==> src/rtl/regfile_pkg.sv <==
// Shared sizing and types for the 32 x 64-bit register file write/read slice.
// Consumers: regfile_write_decoder, decoder5_32, regfile_write_decoder_if.
package regfile_pkg;

    localparam int unsigned DATA_W   = 64;
    localparam int unsigned NUM_REGS = 32;
    localparam int unsigned ADDR_W   = 5;
    localparam int unsigned ZERO_IDX = 31;

    typedef logic [ADDR_W-1:0]   reg_idx_t;
    typedef logic [DATA_W-1:0]   reg_word_t;
    typedef logic [NUM_REGS-1:0] onehot_t;

endpackage

==> src/rtl/regfile_write_decoder_if.sv <==
// Write/read bus between the pipeline (master) and the register file (slave).
interface regfile_write_decoder_if;
    import regfile_pkg::*;

    logic      RegWrite;
    reg_idx_t  WriteRegister;
    reg_word_t WriteData;
    reg_idx_t  ReadRegister1;
    reg_idx_t  ReadRegister2;
    reg_word_t ReadData1;
    reg_word_t ReadData2;
    onehot_t   wr_onehot;

    modport master (
        output RegWrite, WriteRegister, WriteData, ReadRegister1, ReadRegister2,
        input  ReadData1, ReadData2, wr_onehot
    );

    modport slave (
        input  RegWrite, WriteRegister, WriteData, ReadRegister1, ReadRegister2,
        output ReadData1, ReadData2, wr_onehot
    );

endinterface

==> src/rtl/regfile_write_decoder_decoder5_32.sv <==
// Enable-gated 5-to-32 one-hot decoder: a 2-to-4 stage selects one of four 3-to-8 stages.
module decoder5_32
    import regfile_pkg::*;
(
    input  logic     i_en,
    input  reg_idx_t i_idx,
    output onehot_t  o_onehot
);

    logic [3:0] w_hi;

    // AND-gating keeps an unknown index from leaking through while disabled
    for (genvar k = 0; k < 4; k++) begin : g_hi
        assign w_hi[k] = i_en & (i_idx[4:3] == 2'(k));
        for (genvar j = 0; j < 8; j++) begin : g_lo
            assign o_onehot[8*k + j] = w_hi[k] & (i_idx[2:0] == 3'(j));
        end
    end

endmodule

==> src/rtl/regfile_write_decoder.sv <==
// 32 x 64-bit register file: one decoded write port, two combinational read ports, X31 reads zero.
// Optional macro REGFILE_WRITE_BYPASS_EN forwards same-cycle write data to matching read ports.
module regfile_write_decoder
    import regfile_pkg::*;
(
    input  logic                    clk,
    input  logic                    reset,
    regfile_write_decoder_if.slave  bus
);

    localparam reg_idx_t ZERO_SEL = reg_idx_t'(ZERO_IDX);

    onehot_t   w_dec;
    onehot_t   w_onehot;
    reg_word_t r_regs [NUM_REGS];
    reg_word_t w_rd1;
    reg_word_t w_rd2;

    decoder5_32 u_dec (
        .i_en     (bus.RegWrite),
        .i_idx    (bus.WriteRegister),
        .o_onehot (w_dec)
    );

    assign w_onehot = w_dec & ~(onehot_t'(1) << ZERO_IDX);

    // Storage: reset wins over a coincident write; the zero slot is never enabled
    always_ff @(posedge clk) begin
        if (reset) begin
            for (int unsigned i = 0; i < NUM_REGS; i++) begin
                r_regs[i] <= '0;
            end
        end else begin
            for (int unsigned i = 0; i < NUM_REGS; i++) begin
                if (w_onehot[i]) begin
                    r_regs[i] <= bus.WriteData;
                end
            end
        end
    end

    // Read selectors; the zero index is excluded so it reads 0 even before the first reset
    always_comb begin
        w_rd1 = '0;
        w_rd2 = '0;
        for (int unsigned i = 0; i < NUM_REGS; i++) begin
            if (i != ZERO_IDX) begin
                if (bus.ReadRegister1 == ADDR_W'(i)) begin
                    w_rd1 = r_regs[i];
                end
                if (bus.ReadRegister2 == ADDR_W'(i)) begin
                    w_rd2 = r_regs[i];
                end
            end
        end
`ifdef REGFILE_WRITE_BYPASS_EN
        if (bus.RegWrite && (bus.WriteRegister != ZERO_SEL)) begin
            if (bus.ReadRegister1 == bus.WriteRegister) begin
                w_rd1 = bus.WriteData;
            end
            if (bus.ReadRegister2 == bus.WriteRegister) begin
                w_rd2 = bus.WriteData;
            end
        end
`else
        w_rd1 = (bus.ReadRegister1 == ZERO_SEL) ? '0 : w_rd1;
        w_rd2 = (bus.ReadRegister2 == ZERO_SEL) ? '0 : w_rd2;
`endif
        if (reset) begin
            w_rd1 = '0;
            w_rd2 = '0;
        end
    end

    assign bus.ReadData1 = w_rd1;
    assign bus.ReadData2 = w_rd2;
    assign bus.wr_onehot = w_onehot;

endmodule

==> src/flat_wrapper.sv <==
// flat-port wrapper written by rule: the top's interface ports become plain ports
module regfile_write_decoder_flat import regfile_pkg::*;
  (clk, reset, bus_RegWrite, bus_WriteRegister, bus_WriteData, bus_ReadRegister1, bus_ReadRegister2, bus_ReadData1, bus_ReadData2, bus_wr_onehot);
  regfile_write_decoder_if bus_i ();
  input  logic clk;
  input  logic reset;
  input wire logic [$bits(bus_i.RegWrite)-1:0] bus_RegWrite;
  input wire logic [$bits(bus_i.WriteRegister)-1:0] bus_WriteRegister;
  input wire logic [$bits(bus_i.WriteData)-1:0] bus_WriteData;
  input wire logic [$bits(bus_i.ReadRegister1)-1:0] bus_ReadRegister1;
  input wire logic [$bits(bus_i.ReadRegister2)-1:0] bus_ReadRegister2;
  output wire logic [$bits(bus_i.ReadData1)-1:0] bus_ReadData1;
  output wire logic [$bits(bus_i.ReadData2)-1:0] bus_ReadData2;
  output wire logic [$bits(bus_i.wr_onehot)-1:0] bus_wr_onehot;
  assign bus_i.RegWrite = bus_RegWrite;
  assign bus_i.WriteRegister = bus_WriteRegister;
  assign bus_i.WriteData = bus_WriteData;
  assign bus_i.ReadRegister1 = bus_ReadRegister1;
  assign bus_i.ReadRegister2 = bus_ReadRegister2;
  assign bus_ReadData1 = bus_i.ReadData1;
  assign bus_ReadData2 = bus_i.ReadData2;
  assign bus_wr_onehot = bus_i.wr_onehot;
  regfile_write_decoder u_core (.clk(clk), .reset(reset), .bus(bus_i));
endmodule
==> config.mk <==
export PLATFORM = asap7
export DESIGN_NAME = regfile_write_decoder_flat
export DESIGN_NICKNAME = d
export VERILOG_FILES = /design/src/rtl/regfile_pkg.sv /design/src/rtl/regfile_write_decoder_if.sv /design/src/rtl/regfile_write_decoder_decoder5_32.sv /design/src/rtl/regfile_write_decoder.sv /design/src/flat_wrapper.sv
export SDC_FILE = /design/constraint.sdc
export NUM_CORES = 2
export LEC_CHECK = 0
export BUFFER_PORTS_ARGS = -buffer_cell BUFx2_ASAP7_75t_R
export CORE_MARGIN = 2
export CORE_UTILIZATION = 25
export CORNER = BC
export CTS_BUF_LIST = BUFx8_ASAP7_75t_R
export CTS_CLUSTER_DIAMETER = 50
export DETAILED_ROUTE_END_ITERATION = 16
export SLEW_MARGIN = 15
export SYNTH_ARGS = -nofsm -noshare
export SYNTH_HDL_FRONTEND = slang
export SYNTH_SLANG_ARGS = --single-unit
export TNS_END_PERCENT = 30
==> constraint.sdc <==
# times in ps, capacitances in fF
create_clock -name clk -period 460 [get_ports clk]
set_clock_uncertainty 5 [all_clocks]
set_input_delay 69 -clock clk [delete_from_list [all_inputs] [get_ports clk]]
set_output_delay 69 -clock clk [all_outputs]
set_load 2 [all_outputs]
==> summary.txt <==
sequential fraction of the synthesis area: 37.3%
DR top layer: M6
Final Setup Violations: 128
r2r setup slk: 344 ps
vias in the first global route: 104000
Final Hold Fails: 0
Startpoint Class: input pin
root buffer cell: BUFx8
Reg clk slew, reported paths: 12 ps
M2 Routed Length: 19700 um
synth top area cells: DFFHQNx1, OA211x2, NAND2x1
Peak VDD IR: 3.19 mV
wire length on M4: 5910 um
vias per cell: 10.0
Least-Margin Pin Slew: 240 ps
max-cap violations: 0
Residual DRC: 0
CP arrival: 439 ps
Largest Register: u_core.r_regs
DR pass1 iterations: 6
Ys Warns: 1
Leakage Power: 1220 nW
DP HPWL: 38100 um
RSZ-0062 raised after global routing: yes
top cells by count, synth: OA211x2, NAND2x1, DFFHQNx1
outcome: finished with violations
clk buf depth: 4
hold path cells: 3
share of layout cells above drive strength 1: 51.4%
register bit total from synthesis: 1984
Worst Hold Launch: bus_WriteData[59]
fmax: 1950 MHz
CP required: 386 ps
Clock Latency Late Sink: 108 ps
DP Worst Slack: -57.0 ps
Syn Area/Cell: 0.135 sq um
Post-Syn Area: 1550 sq um
biggest regs: u_core.r_regs: 1984 flops
Worst setup EP type: primary output
Final Hold Slack: 22.3 ps
gate count of the mapped netlist: 11400
Detail Route Antenna Nets: 0
PortBufs: 240
Layout area overhead: 8.05%
top-area cell type share of the netlist area: 37.3%
Slew Viols, Final: 0
gpl congestion: 0.599
Ports: 242
Core Box Area: 6180 sq um
HP Class: input pin to register
worst r2r src: u_core.r_regs[0][115]
CTS Sinks: 1984
post-synthesis cell type count: 34
Fillers: 26000
Synth Flop Type: DFFHQNx1
Worst Hold Path EP: u_core.r_regs[0][251]
Max-slew headroom: 25.1%
Power Dens Cells: 8280 nW/um^2
# nets final: 11700
TritonCTS buffer count: 222
diode count: 0
global route overflow: 0
TritonCTS clock tree: done
max FFs per register: 1984
worst-path fanout max: 7
pin count of the biggest net entering global routing: 120
cell taking the most area after synthesis: DFFHQNx1
Final WS setup: -53.4 ps
# rows: 291
M3 WL: 25700 um
Reg2Reg Depth: 4
Syn Nets: 11500
Async SR Flop Fraction: 0%
count leader, synth: OA211x2
fin crit period: 513 ps
post-DR wirelength/cell: 4.13 um
Post-Route WL: 52900 um
Die Wd: 82.8 um
# H-tree levels: 4
Die Span Y: 82.8 um
Initial DRC Count: 4077
fraction of the cycle the final worst path needs: 112%
failing checks: setup timing
Starting Density: 25.1%
routed vias: 129000
Worst Path Class, Setup: input pin to primary output
GR Util All Layers: 8.65%
Die Area: 6850 sq um
r2r endpoint: u_core.r_regs[0][115]
first-pass GRT wire length: 72900 um
logic make-up (layout without fill, tap and decap cells):
family                 after synthesis  after routing  share of synthesized area [%]
AO/OA/AOI/OAI                     5389           5389                           41.2
buffers and inverters             1547           1882                           7.19
flip-flops                        1984           1984                           37.3
other                                1              1                        0.00282
AND/OR/NAND/NOR                   2528           2528                           14.3
layout make-up:
cell class / instances / area (sq um) / share of cell area [%]
multi-input cells: 7917 / 865 / 51.6
flip-flops and latches: 1984 / 579 / 34.5
repair buffers: 1428 / 143 / 8.51
clock buffers: 297 / 52.0 / 3.10
well taps: 1021 / 29.8 / 1.78
clock inverters: 99 / 5.44 / 0.325
inverters: 58 / 2.64 / 0.158
tie cells: 1 / 0.0437 / 0.00261
repair_timing:
item                                    4_1_cts  5_1_grt
setup buffers                                89       18
pin swaps                                   183      127
endpoints found under the setup margin      128      128
hold buffers                                160        0
gates cloned                                  9        5
gates resized for setup                     192       86
endpoints found under the hold margin      1352        0
critical path: stages:
cell	delay, ps
BUFx12f	10
OR3x2	29
OR3x2	29
BUFx6f	18
BUFx12f	16
BUFx6f	19
OA22x2	18
OA211x2	26
OR3x1	21
OA211x2	28
OA222x2	24
AND3x1	14
OA21x2	18
OR3x1	22
AO222x2	31
AOI21x1	12
BUFx3	16
worst max path at each step:
stage / start / endpoint / slack, ps
after floorplan: bus_ReadRegister2[1] / bus_ReadData2[62] / 21
after global placement: bus_ReadRegister2[4] / bus_ReadData2[6] / -59
after detailed placement: bus_ReadRegister2[4] / bus_ReadData2[51] / -57
after CTS: u_core.r_regs[0][39] / bus_ReadData1[39] / -58
after global routing: bus_ReadRegister2[4] / bus_ReadData2[59] / -56
final: bus_ReadRegister2[4] / bus_ReadData2[60] / -53
layer usage:
layer	vias to the layer above	track usage [%]
M4	964	2.25
M1	44000	-
M5	11	1.71
M6	0	0.0152
M7	-	0
M2	73600	20.3
M3	10100	17.7
layout by cell type, fill, tap and decap left out, types with 17 or more instances in the layout:
| cell type | instances |
|---|---|
| AO21x2 | 17 |
| BUFx8 | 297 |
| OR4x1 | 38 |
| BUFx6f | 311 |
| NAND2x2 | 47 |
| OA222x2 | 307 |
| AO22x1 | 70 |
| BUFx2 | 279 |
| NAND2x1 | 2004 |
| BUFx3 | 804 |
| DFFHQNx1 | 1982 |
| AO222x2 | 115 |
| OA22x2 | 289 |
| INVx2 | 35 |
| AND3x1 | 99 |
| AOI21x1 | 121 |
| OR2x2 | 48 |
| AND2x2 | 99 |
| AO221x1 | 322 |
| INVx1 | 110 |
| OA21x2 | 916 |
| BUFx4f | 19 |
| OR3x1 | 140 |
| OA211x2 | 2409 |
| AO32x1 | 106 |
| AO21x1 | 699 |
metrics by stage:
step / instance area [sq um] / cells / power, W / utilization (%) / setup TNS [ps]
6_report: 1680 / 12800 / 0.0139 / 27.1 / -3739
5_1_grt: 1680 / 12800 / 0.0141 / 27.1 / -4836
3_3_place_gp: 1590 / 12100 / 0.00852 / 25.7 / -4384
3_5_place_dp: 1590 / 12100 / 0.00853 / 25.7 / -4479
2_1_floorplan: 1550 / 11400 / 0.00815 / - / 0
4_1_cts: 1670 / 12800 / 0.0139 / 27.0 / -4521
where the power goes:
group	total (W)	internal [W]	switching [W]
registers	0.00673	0.00664	0.0000852
logic	0.00169	0.000803	0.000887
clock network	0.00546	0.00296	0.00250
(Power assumes the default switching activity.)
